`config.mk`:
```
export PLATFORM = asap7
export DESIGN_NAME = ifetch_unit_flat
export DESIGN_NICKNAME = d
export VERILOG_FILES = /design/src/rtl/ifetch_pkg.sv /design/src/rtl/ifetch_if.sv /design/src/rtl/ifetch_next_pc.sv /design/src/rtl/ifetch_unit.sv /design/src/flat_wrapper.sv
export SDC_FILE = /design/constraint.sdc
export NUM_CORES = 1
export LEC_CHECK = 0
export BUFFER_PORTS_ARGS = -buffer_cell BUFx4_ASAP7_75t_R
export CAP_MARGIN = 40
export CORE_MARGIN = 2.5
export CORE_UTILIZATION = 33
export CORNER = BC
export DETAILED_ROUTE_END_ITERATION = 8
export GPL_TIMING_DRIVEN = 0
export PLACE_DENSITY = 0.58
export SYNTH_ARGS = -nofsm -noshare
export SYNTH_HDL_FRONTEND = slang
export SYNTH_SLANG_ARGS = --single-unit
export TNS_END_PERCENT = 100
```
`constraint.sdc`:
```
# times in ps, capacitances in fF
create_clock -name clk -period 690 [get_ports clk]
set_input_delay 207 -clock clk [delete_from_list [all_inputs] [get_ports clk]]
set_output_delay 207 -clock clk [all_outputs]
set_load 1 [all_outputs]
```
`src/rtl/ifetch_pkg.sv`:
```
// rtl/ifetch_pkg.sv - shared FSM encoding and PC constants for the instruction fetch unit
package ifetch_pkg;

    typedef enum logic [1:0] {
        S_REQ  = 2'd0,
        S_WAIT = 2'd1,
        S_HOLD = 2'd2
    } fetch_state_t;

    localparam logic [31:0] RESET_PC_DEFAULT = 32'h0000_0000;
    localparam logic [31:0] PC_INC           = 32'd4;

endpackage

```
`src/rtl/ifetch_if.sv`:
```
// rtl/ifetch_if.sv - instruction memory read bus between fetch unit (master) and memory (slave)
interface ifetch_if;

    logic        imem_req;
    logic [31:0] imem_addr;
    logic        imem_rvalid;
    logic [31:0] imem_rdata;

    modport master (
        output imem_req,
        output imem_addr,
        input  imem_rvalid,
        input  imem_rdata
    );

    modport slave (
        input  imem_req,
        input  imem_addr,
        output imem_rvalid,
        output imem_rdata
    );

endinterface

```
`src/rtl/ifetch_next_pc.sv`:
```
// rtl/ifetch_next_pc.sv - combinational next-pc select: jump > branch > sequential
module ifetch_next_pc
    import ifetch_pkg::*;
(
    input  logic [31:0] pc,
    input  logic        branch_taken,
    input  logic [31:0] branch_offset,
    input  logic        jump,
    input  logic [25:0] jump_index,
    output logic [31:0] pc_plus4,
    output logic [31:0] next_pc
);

    logic [31:0] branch_target;
    logic [31:0] jump_target;

    // Word offset: the low two bits are implied zero, and the add wraps modulo 2^32.
    assign pc_plus4      = pc + PC_INC;
    assign branch_target = pc_plus4 + {branch_offset[29:0], 2'b00};
    assign jump_target   = {pc_plus4[31:28], jump_index, 2'b00};

    always_comb begin
        next_pc = pc_plus4;
        if (jump) begin
            next_pc = jump_target;
        end else if (branch_taken) begin
            next_pc = branch_target;
        end
    end

endmodule

```
`src/rtl/ifetch_unit.sv`:
```
// rtl/ifetch_unit.sv - request/wait/hold instruction fetch FSM with pc redirect
// Optional IFETCH_PERF_CNT_EN adds the fetch_count performance counter output.
module ifetch_unit
    import ifetch_pkg::*;
#(
    parameter logic [31:0] RESET_PC = RESET_PC_DEFAULT
) (
    input  logic        clk,
    input  logic        rst,
    input  logic        stall,
    input  logic        branch_taken,
    input  logic [31:0] branch_offset,
    input  logic        jump,
    input  logic [25:0] jump_index,
    ifetch_if.master    imem,
    output logic        inst_valid,
    output logic [31:0] inst,
    output logic [31:0] pc,
    output logic [31:0] pc_plus4,
    output logic [15:0] imm16
`ifdef IFETCH_PERF_CNT_EN
    ,
    output logic [31:0] fetch_count
`endif
);

    fetch_state_t state, state_nxt;
    logic         req_st;
    logic         load_pc;
    logic         capture;
    logic [31:0]  next_pc;

    ifetch_next_pc u_next_pc (
        .pc            (pc),
        .branch_taken  (branch_taken),
        .branch_offset (branch_offset),
        .jump          (jump),
        .jump_index    (jump_index),
        .pc_plus4      (pc_plus4),
        .next_pc       (next_pc)
    );

    always_ff @(posedge clk) begin
        if (rst) begin
            state <= S_REQ;
        end else begin
            state <= state_nxt;
        end
    end

    // Redirect inputs only matter through load_pc, which exists solely in S_HOLD without stall.
    always_comb begin
        state_nxt  = state;
        req_st     = 1'b0;
        inst_valid = 1'b0;
        load_pc    = 1'b0;
        capture    = 1'b0;
        case (state)
            S_REQ: begin
                req_st    = 1'b1;
                state_nxt = S_WAIT;
            end
            S_WAIT: begin
                if (imem.imem_rvalid) begin
                    capture   = 1'b1;
                    state_nxt = S_HOLD;
                end
            end
            S_HOLD: begin
                inst_valid = 1'b1;
                if (!stall) begin
                    load_pc   = 1'b1;
                    state_nxt = S_REQ;
                end
            end
            default: begin
                state_nxt = S_REQ;
            end
        endcase
    end

    always_ff @(posedge clk) begin
        if (rst) begin
            pc   <= RESET_PC;
            inst <= 32'h0;
        end else begin
            if (load_pc) begin
                pc <= next_pc;
            end
            if (capture) begin
                inst <= imem.imem_rdata;
            end
        end
    end

    // The request is masked during reset so no fetch escapes in the reset cycle itself.
    assign imem.imem_req  = req_st & ~rst;
    assign imem.imem_addr = pc;
    assign imm16          = inst[15:0];

`ifdef IFETCH_PERF_CNT_EN
    always_ff @(posedge clk) begin
        if (rst) begin
            fetch_count <= 32'h0;
        end else if (load_pc) begin
            fetch_count <= fetch_count + 32'd1;
        end
    end
`endif

endmodule

```
`src/flat_wrapper.sv`:
```
// flat-port wrapper written by rule: the top's interface ports become plain ports
module ifetch_unit_flat import ifetch_pkg::*;
#(
    parameter logic [31:0] RESET_PC = RESET_PC_DEFAULT
)
  (clk, rst, stall, branch_taken, branch_offset, jump, jump_index, inst_valid, inst, pc, pc_plus4, imm16, imem_imem_req, imem_imem_addr, imem_imem_rvalid, imem_imem_rdata);
  ifetch_if imem_i ();
  input  logic clk;
  input  logic rst;
  input  logic stall;
  input  logic branch_taken;
  input  logic [31:0] branch_offset;
  input  logic jump;
  input  logic [25:0] jump_index;
  output logic inst_valid;
  output logic [31:0] inst;
  output logic [31:0] pc;
  output logic [31:0] pc_plus4;
  output logic [15:0] imm16;
  output wire logic [$bits(imem_i.imem_req)-1:0] imem_imem_req;
  output wire logic [$bits(imem_i.imem_addr)-1:0] imem_imem_addr;
  input wire logic [$bits(imem_i.imem_rvalid)-1:0] imem_imem_rvalid;
  input wire logic [$bits(imem_i.imem_rdata)-1:0] imem_imem_rdata;
  assign imem_imem_req = imem_i.imem_req;
  assign imem_imem_addr = imem_i.imem_addr;
  assign imem_i.imem_rvalid = imem_imem_rvalid;
  assign imem_i.imem_rdata = imem_imem_rdata;
  ifetch_unit #(.RESET_PC(RESET_PC)) u_core (.clk(clk), .rst(rst), .stall(stall), .branch_taken(branch_taken), .branch_offset(branch_offset), .jump(jump), .jump_index(jump_index), .imem(imem_i), .inst_valid(inst_valid), .inst(inst), .pc(pc), .pc_plus4(pc_plus4), .imm16(imm16));
endmodule
```
Word level (Yosys, flattened, before mapping)
Index checks and enable logic that the tools add are counted.
{ "totals": {"regBits": 66, "in_bits": 96, "out_inout_bits": 146, "wordCells": 24} }
{ "classes": {"n_addsub": 2, "n_eq_ne": 4, "mux": 11, "n_bitwise": 2, "n_reduce_logical": 2} }
{ "ops": {"columns": ["operator", "count"], "rows": [
  ["$mux 32", 2],
  ["$add 32x3->32 const B", 1],
  ["$add 32x32->32", 1],
  ["$mux 1", 6],
  ["$pmux 2 s3", 1],
  ["$mux 2", 2],
  ["$ne 2x2->1 const B", 2],
  ["$eq 2x1->1 const B", 1],
  ["$eq 2x2->1 const B", 1],
  ["$logic_not 2->1", 1],
  ["$reduce_and 2->1", 1],
  ["$and 1x1->1", 1],
  ["$not 1->1", 1]
]} }

Longest topological paths before layout
Gate-level depths: netlist of the first run.
{ "logic_depth": {"word_depth": 4, "depth_mapped": 16} }

Cells and area by module
Synthesis of the first run repeated with hierarchy kept, for this count alone.
{ "hier_totals": {"hier_cells": 838, "area_unflattened_um2": 98.050} }
{ "modules_own_cells": {"columns": ["module", "instances", "cells_each", "area_per_inst_um2", "seq_area_each_um2"], "rows": [
  ["ifetch_next_pc", 1, 451, 51.438, 0.000],
  ["ifetch_unit", 1, 387, 46.612, 19.246]
]} }

Worst setup path before layout of the first run
OpenSTA, ideal clock, no wires.
{ "synth_timing": {"kind": "input port to flip-flop", "startpoint": "input branch_offset[0]", "endpoint": "register u_core.pc[31], in the netlist u_core.imem.imem_addr[31]", "setup_time_ps": 10.1, "t_arrival_ps": 519.9, "t_required_ps": 679.9, "setup_slack_ps": 160.0, "stages": 14, "cell_sequence": "NAND2x1 > FAx1 > FAx1 > AO211x2 > AO32x1 > AOI211x1 > OA21x2 > OR2x2 > AO221x1 > OA21x2 > AO21x1 > XNOR2x1 > OR4x1 > OA211x2"} }
{ "synth_between": {"elab_chain_cells": 3} }
{ "synth_rtl": {"columns": ["item", "line_no", "source"], "rows": [
  ["start: declaration", "flat_wrapper.sv:12", "input logic [31:0] branch_offset;"],
  ["$add 32x32->32", "ifetch_next_pc.sv:19", "assign branch_target = pc_plus4 + {branch_offset[29:0], 2'b00};"],
  ["$mux 32", "ifetch_next_pc.sv:26", "end else if (branch_taken) begin"],
  ["$mux 32", "ifetch_next_pc.sv:24", "if (jump) begin"],
  ["end signal: assignment", "ifetch_unit.sv:88", "pc <= next_pc;"],
  ["end: declaration", "ifetch_unit.sv:18", "output logic [31:0] pc,"]
]} }
Every way passes these cells.
A chain may end at the register's enable or synchronous reset.

Final worst setup path of the first run
{ "layout_timing": {"startpoint": "input rst", "endpoint": "output imem_imem_req"} }
{ "layout_between": {"elab_chain_cells": 2} }
{ "layout_rtl": {"columns": ["item", "line_no", "source"], "rows": [
  ["start: declaration", "flat_wrapper.sv:9", "input logic rst;"],
  ["$not 1->1", "ifetch_unit.sv:97", "assign imem.imem_req = req_st & ~rst;"],
  ["$and 1x1->1", "ifetch_unit.sv:97", null],
  ["end: declaration", "flat_wrapper.sv:20", "output wire logic [$bits(imem_i.imem_req)-1:0] imem_imem_req;"]
]} }
Every way passes these cells.

==> results of run 1 <==
-- power by group --
group / total (W) / internal [W] / leakage, nW / switching, W
sequential: 0.000155 / 0.000149 / 10.5 / 0.00000573
combinational: 0.000162 / 0.0000921 / 90.0 / 0.0000700
clock: 0.000125 / 0.0000646 / 1.68 / 0.0000600
-- worst register-to-register path, stage by stage, from the launching register on --
cell,delay [ps]
DFFHQNx1,47
BUFx6f,20
XOR2x2,24
INVx1,12
FAx1,34
FAx1,43
AO211x2,27
AO32x1,23
AOI211x1,23
OA21x2,25
OR2x2,19
AO221x1,31
OA21x2,26
AO21x1,20
XNOR2x1,18
OR4x1,26
OA211x2,26
-- final cells by class --
type	instances	area [sq um]	area share, %
sequential	64	18.66	13.47
tap	132	3.849	2.777
tie	6	0.2624	0.1894
clock inverter	5	0.4228	0.3051
timing repair buffer	228	23.27	16.79
multi-input combinational	682	77.55	55.96
inverter	103	4.520	3.261
buffer	108	8.456	6.102
clock buffer	11	1.589	1.147
-- synth_stat cells (7+ instances only) --
master / count / share of area (%)
AND2x2: 55 / 4.4
AND3x1: 40 / 3.2
AND4x1: 12 / 1.1
AO21x1: 57 / 4.6
AO221x1: 13 / 1.7
AO32x1: 10 / 1.1
AOI211x1: 12 / 1.9
AOI21x1: 13 / 1.4
BUFx2: 96 / 6.4
DFFHQNx1: 64 / 17
INVx1: 102 / 4.1
MAJx2: 15 / 1.8
NAND2x1: 85 / 6.8
NOR2x1: 22 / 1.8
NOR3x1: 7 / 1.0
OA211x2: 67 / 7.2
OA21x2: 31 / 2.9
OA31x2: 7 / 1.4
OAI21x1: 20 / 2.1
OR2x2: 20 / 1.6
OR3x1: 44 / 3.5
OR4x1: 20 / 1.9
XNOR2x2: 63 / 9.2
XOR2x2: 12 / 1.8
-- through the flow --
| stage | utilization, % | instance area [sq um] | hold WS, ps | setup slack (ps) |
|---|---|---|---|---|
| after floorplan | - | 109.5 | 43.75 | 160.0 |
| after global placement | 42.24 | 136.6 | 45.66 | 110.2 |
| after detailed placement | 42.24 | 136.6 | 46.45 | 108.7 |
| after CTS | 42.86 | 138.6 | 46.67 | 144.4 |
| after global routing | 42.86 | 138.6 | 47.96 | 137.1 |
| final | 42.86 | 138.6 | 46.87 | 144.6 |
-- worst min path at each step --
stage	from	end	slack (ps)
floorplan	u_core.imem.imem_addr[14]	u_core.imem.imem_addr[14]	44
global placement	u_core.imem.imem_addr[14]	u_core.imem.imem_addr[14]	46
detailed placement	u_core.imem.imem_addr[14]	u_core.imem.imem_addr[14]	46
CTS	u_core.imem.imem_addr[14]	u_core.imem.imem_addr[14]	47
global route	u_core.imem.imem_addr[14]	u_core.imem.imem_addr[14]	48
finish	u_core.imem.imem_addr[14]	u_core.imem.imem_addr[14]	47
-- per-layer routing --
metal  share of wire (%)  vias up
M6                     0        0
M3                    45      581
M4                    11      152
M1                     -     3767
M5                   6.4        0
M7                     0        -
M2                    38     5221
-- state kept, by name, indices dropped and copies added, names as in the netlist --
signal                 cells
u_core.imem.imem_addr     30
u_core.inst               32
u_core.state               2
-- layout by cell type, fill, tap and decap left out, types with 5 or more instances in the layout --
cell / count
INVx1: 102
NAND2x1: 85
NOR2x1: 22
XOR2x2: 12
OR3x1: 44
AO31x2: 6
MAJx2: 15
NOR3x1: 7
AOI211x1: 12
AND2x2: 55
NAND3x1: 5
AND4x1: 12
OAI21x1: 20
AO32x1: 10
TIELOx1: 6
BUFx6f: 6
OR4x1: 20
AO21x1: 57
OA21x2: 31
AO211x2: 6
XNOR2x1: 6
DFFHQNx1: 64
BUFx4: 237
OR2x2: 20
AND3x1: 40
AOI21x1: 13
BUFx2: 96
AO221x1: 13
OR5x1: 6
OA211x2: 67
XNOR2x2: 63
OA31x2: 7
-- cells by family after synthesis --
kind of cell	count (synthesis)	share of synthesized area, %
and+or+nand+nor	326	27.76
buffers and inverters	211	11.88
xor gates and xnor gates	81	11.97
DFF	64	17.08
AOI/OAI and AO/OA	258	29.08
adders and majority gates	17	2.176
other	1	0.04004
==> results.ini, run 1 <==
[detailed_routing]
vias=9721
routed_via_density=7.260
first_pass_iters=4
remaining_drc_errors=0
postRouteAntennaNets=0
wl_per_cell_um=2.788
routed_wl_mm=3.733
wl_m4_um=420
wl_m3_mm=1.668
first_iter_violations=149
m2Wirelength_mm=1.406

[worst_hold_path]
whs_path_depth=1
hp-class=reg -> reg

[clock_network]
root_buffer=BUFx4
cts.sink_count=64
clk_path_buf_depth=2
postCtsSetupRepairBufs=0
cts_buffers=9
h-tree-depth=3
cts_hold_buf=0
clock_latency_ps=47
cts.clk_slew.worst_paths_ps=18
cts-resized-gates=0
cts_tree=done

[worst_setup_path]
crit_family=buffers and inverters
cpPeakStageDelay_ps=34
worstSetupPathType=in -> out
slowest_stage=INVx1
endpoint_kind=output pin
arrival_ps=338
path_max_fanout=10
critPathCapture=imem_imem_req
path_cells=BUFx2, INVx1, BUFx2, AND3x1, BUFx4
cp_num_cells=5
r2r_slack_ps=246
cp.required_ps=483
cp-start-kind=input port
r2r_cells=16
rr_startpoint=u_core.imem.imem_addr[2]
r2r-end=u_core.imem.imem_addr[31]
crit_top_cell=BUFx2
crit_buf_inv=4
worstSetupStartpoint=rst

[global_route]
grt_pass1_vias=8823
use_m2_pct=17.10
grt_max_degree=13
grt_first_pass_wirelength_mm=5.348
overflow=0
gr-usage-m4_pct=3.749
grt-busiest-layer=M2
track_usage_pct=8.067
gr-usage-m3_pct=15.43

[layout]
diodes=0
nets=1300
drive_gt1_share_pct=53.69
area_growth_pct=26.87
fillers=1743
final_cells=1339

[die]
die_h_um=23.19
core_sq_um=323.3
rows=66
die-area_sq_um=537.9
ios=242
initial_core_util_pct=33.78
die_w_um=23.19

[sta]
rsz0062_at_grt=false
drv_slew=0
final.setup.tns_ps=0
post-route-min-period_ps=545.4
min_period_over_period_pct=79.04
hold_viol_final=0
max_freq_mhz=1834
slew-limit-headroom_pct=76.79
fin_skew_ps=2.761
setup_viol=0
tightest_slew_ps=74.28

[power_and_ir_drop]
total_power_w=0.0004419
p_leak_nw=102.1
ir_drop_mv=1.879
p_per_area_nw_per_um2=3189

[placement]
dp_cells=1323
place_congestion=0.5612
io_buffers=228
dp_hpwl_mm=3.151

[outcome]
run_status=finished, final reports clean

[yosys]
syn_area_per_cell_sq_um=0.1140
ys_types=47
netlist_area_sq_um=109.2
ys_warn_count=1
synthFlopType=DFFHQNx1
postSynth.asyncResetShare_pct=0
synth.ff_latch_count=64
ys_seq_area_share_pct=17.08
syn_inst=958

[flow_run]
maxCapViolCount=0

Power figures use the tool's default switching activity.
==> inputs of run 2 (changes only) <==
Settings changed: PLACE_DENSITY 0.58 to 0.6.
Clock period 690 ps to 470 ps, I/O delays scaled along.
==> run 2 against run 1 <==
First-iteration DRC count increased by 19%. Final area increased by 0.18%. Worst hold slack got worse by 0.76 ps. Core utilization increased by 0.077 points. Non-clock buffer count unchanged. Via count about the same. Highest routed layer unchanged. Critical endpoint is now u_core.imem.imem_addr[31]. Die area unchanged. Critical path type is now in -> reg.
==> results.ini, run 2 (synthesized netlist as in run 1, its figures left out) <==
[worst_hold_path]
whs_path_depth=1  ; unchanged
min_to=u_core.imem.imem_addr[14]  ; unchanged
hp-class=reg -> reg  ; unchanged
hp-start=u_core.imem.imem_addr[14]  ; unchanged

[clock_network]
postCtsSetupRepairBufs=0  ; unchanged
root_buffer=BUFx4  ; unchanged
cts_tree=done  ; unchanged
cts.clk_slew.worst_paths_ps=18  ; about the same
clk_path_buf_depth=2  ; unchanged
h-tree-depth=3  ; unchanged
clock_latency_ps=48  ; was 47 ps
cts_buffers=9  ; unchanged
cts.sink_count=64  ; unchanged
cts-resized-gates=0  ; unchanged
cts_hold_buf=0  ; unchanged

[layout]
area_growth_pct=27.10  ; was 26.87%
layout_common_cells=237 x BUFx4, 102 x INVx1, 96 x BUFx2  ; unchanged
largest_register_ffs=32  ; unchanged
post-route-util_pct=42.94  ; was 42.86%
fillers=1745  ; was 1743
fin_area_sq_um=138.8  ; was 138.6 sq um
diodes=0  ; unchanged
multi_input_area_sq_um=77.55  ; unchanged
regMostFlops=u_core.inst  ; unchanged
drive_gt1_share_pct=53.69  ; unchanged
final_common_cell=BUFx4  ; unchanged
nets=1300  ; unchanged
final_cells=1339  ; unchanged
seq_area_sq_um=18.66  ; unchanged

[sta]
fin_skew_ps=3.216  ; was 2.761 ps
hold_viol_final=0  ; unchanged
drv_slew=0  ; unchanged
min_period_over_period_pct=97.34
fin_ws_ps=12.51  ; was 144.6 ps
tightest_slew_ps=73.63  ; was 74.28 ps
post-route-min-period_ps=457.5
rsz0062_at_grt=false  ; unchanged
max_freq_mhz=2186
slew-limit-headroom_pct=76.99  ; was 76.79%
setup_viol=0  ; unchanged

[worst_setup_path]
worstSetupPathType=in -> reg  ; was in -> out
endpoint_kind=flip-flop  ; was output pin
r2r-end=u_core.imem.imem_addr[31]  ; unchanged
r2r_cells=16  ; unchanged
worstSetupStartpoint=branch_offset[0]  ; was rst
path_max_fanout=5  ; was 10
cp.required_ps=516  ; was 483 ps
rr_startpoint=u_core.imem.imem_addr[2]  ; unchanged
arrival_ps=503  ; was 338 ps
cp-start-kind=input port  ; unchanged
r2r_slack_ps=31  ; was 246 ps

[power_and_ir_drop]
p_leak_nw=102.4  ; was 102.1 nW
p_per_area_nw_per_um2=4806  ; was 3189 nW/um^2
ir_drop_mv=2.259  ; was 1.879 mV

[detailed_routing]
routed_via_density=7.262  ; was 7.260
m2Wirelength_mm=1.363  ; was 1.406 mm
wl_per_cell_um=2.749  ; was 2.788 um
postRouteAntennaNets=0  ; unchanged
wl_m3_mm=1.686  ; was 1.668 mm
highest_layer=M5  ; unchanged
wl_m4_um=418  ; was 420 um
first_iter_violations=177  ; was 149
first_pass_iters=4  ; unchanged
routed_wl_mm=3.681  ; was 3.733 mm
vias=9724  ; was 9721
remaining_drc_errors=0  ; unchanged

[global_route]
grt_first_pass_wirelength_mm=5.307  ; was 5.348 mm
track_usage_pct=7.982  ; was 8.067%
grt_pass1_vias=8800  ; was 8823
overflow=0  ; unchanged
grt_max_degree=13  ; unchanged

[die]
initial_core_util_pct=33.78  ; unchanged
die_h_um=23.19  ; unchanged
ios=242  ; unchanged
rows=66  ; unchanged
die-area_sq_um=537.9  ; unchanged
die_w_um=23.19  ; unchanged
core_sq_um=323.3  ; unchanged

[placement]
place_congestion=0.5628  ; was 0.5612
io_buffers=228  ; unchanged
dp_hpwl_mm=3.104  ; was 3.151 mm
pre_cts_slack_ps=-44.15  ; was 108.7 ps
dp_cells=1323  ; unchanged
postPlaceCellArea_sq_um=136.6  ; unchanged

[flow_run]
maxCapViolCount=0  ; unchanged

[outcome]
run_status=finished, final reports clean  ; unchanged

[run 2: worst max-delay path, cell delays in order]
cell      delay, ps
BUFx4            17
NAND2x1          10
FAx1             33
FAx1             41
AO211x2          26
AO32x1           23
AOI211x1         22
OA21x2           25
OR2x2            19
AO221x1          29
OA21x2           24
AO21x1           19
XNOR2x1          18
OR4x1            26
OA211x2          25
[run 2: area by class of cell]
type | count | share of cell area, %
clock inverters | 4 | 0.2520
tie cells | 6 | 0.1890
repair buffers | 228 | 16.76
flip-flops and latches | 64 | 13.44
multi-input cells | 682 | 55.86
well taps | 132 | 2.773
plain buffers | 108 | 6.091
inverters | 103 | 3.256
clock buffers | 12 | 1.376
[run 2: how the worst max path moves through the flow]
stage          slack [ps]                        end
6_report               13  u_core.imem.imem_addr[31]
3_5_place_dp          -44  u_core.imem.imem_addr[31]
3_3_place_gp          -43  u_core.imem.imem_addr[31]
5_1_grt                 2  u_core.imem.imem_addr[31]
2_1_floorplan           6  u_core.imem.imem_addr[31]
4_1_cts                13  u_core.imem.imem_addr[31]
[run 2: through the flow]
stage	hold WS, ps	power (W)	setup TNS [ps]
after detailed placement	46.01	0.0004742	-180.1
final	46.11	0.0006672	0
after global routing	48.79	0.0006856	0
after global placement	46.07	0.0004736	-174.1
after floorplan	43.75	0.0003894	0
after CTS	46.31	0.0006705	0
[run 2: power breakdown]
part,total (W),leakage (nW),internal (W),switching [W]
Combinational,0.000238,90.0,0.000135,0.000103
Clock,0.000201,1.95,0.000113,0.0000888
Sequential,0.000228,10.5,0.000219,0.00000831
Total,0.000667,102,0.000467,0.000200
[run 2: layer usage]
layer	GRT usage, %	vias to the layer above
M1	-	3766
M2	16.78	5263
M3	15.45	539
M4	3.980	156
M5	2.708	0
M6	0	0
M7	0	-
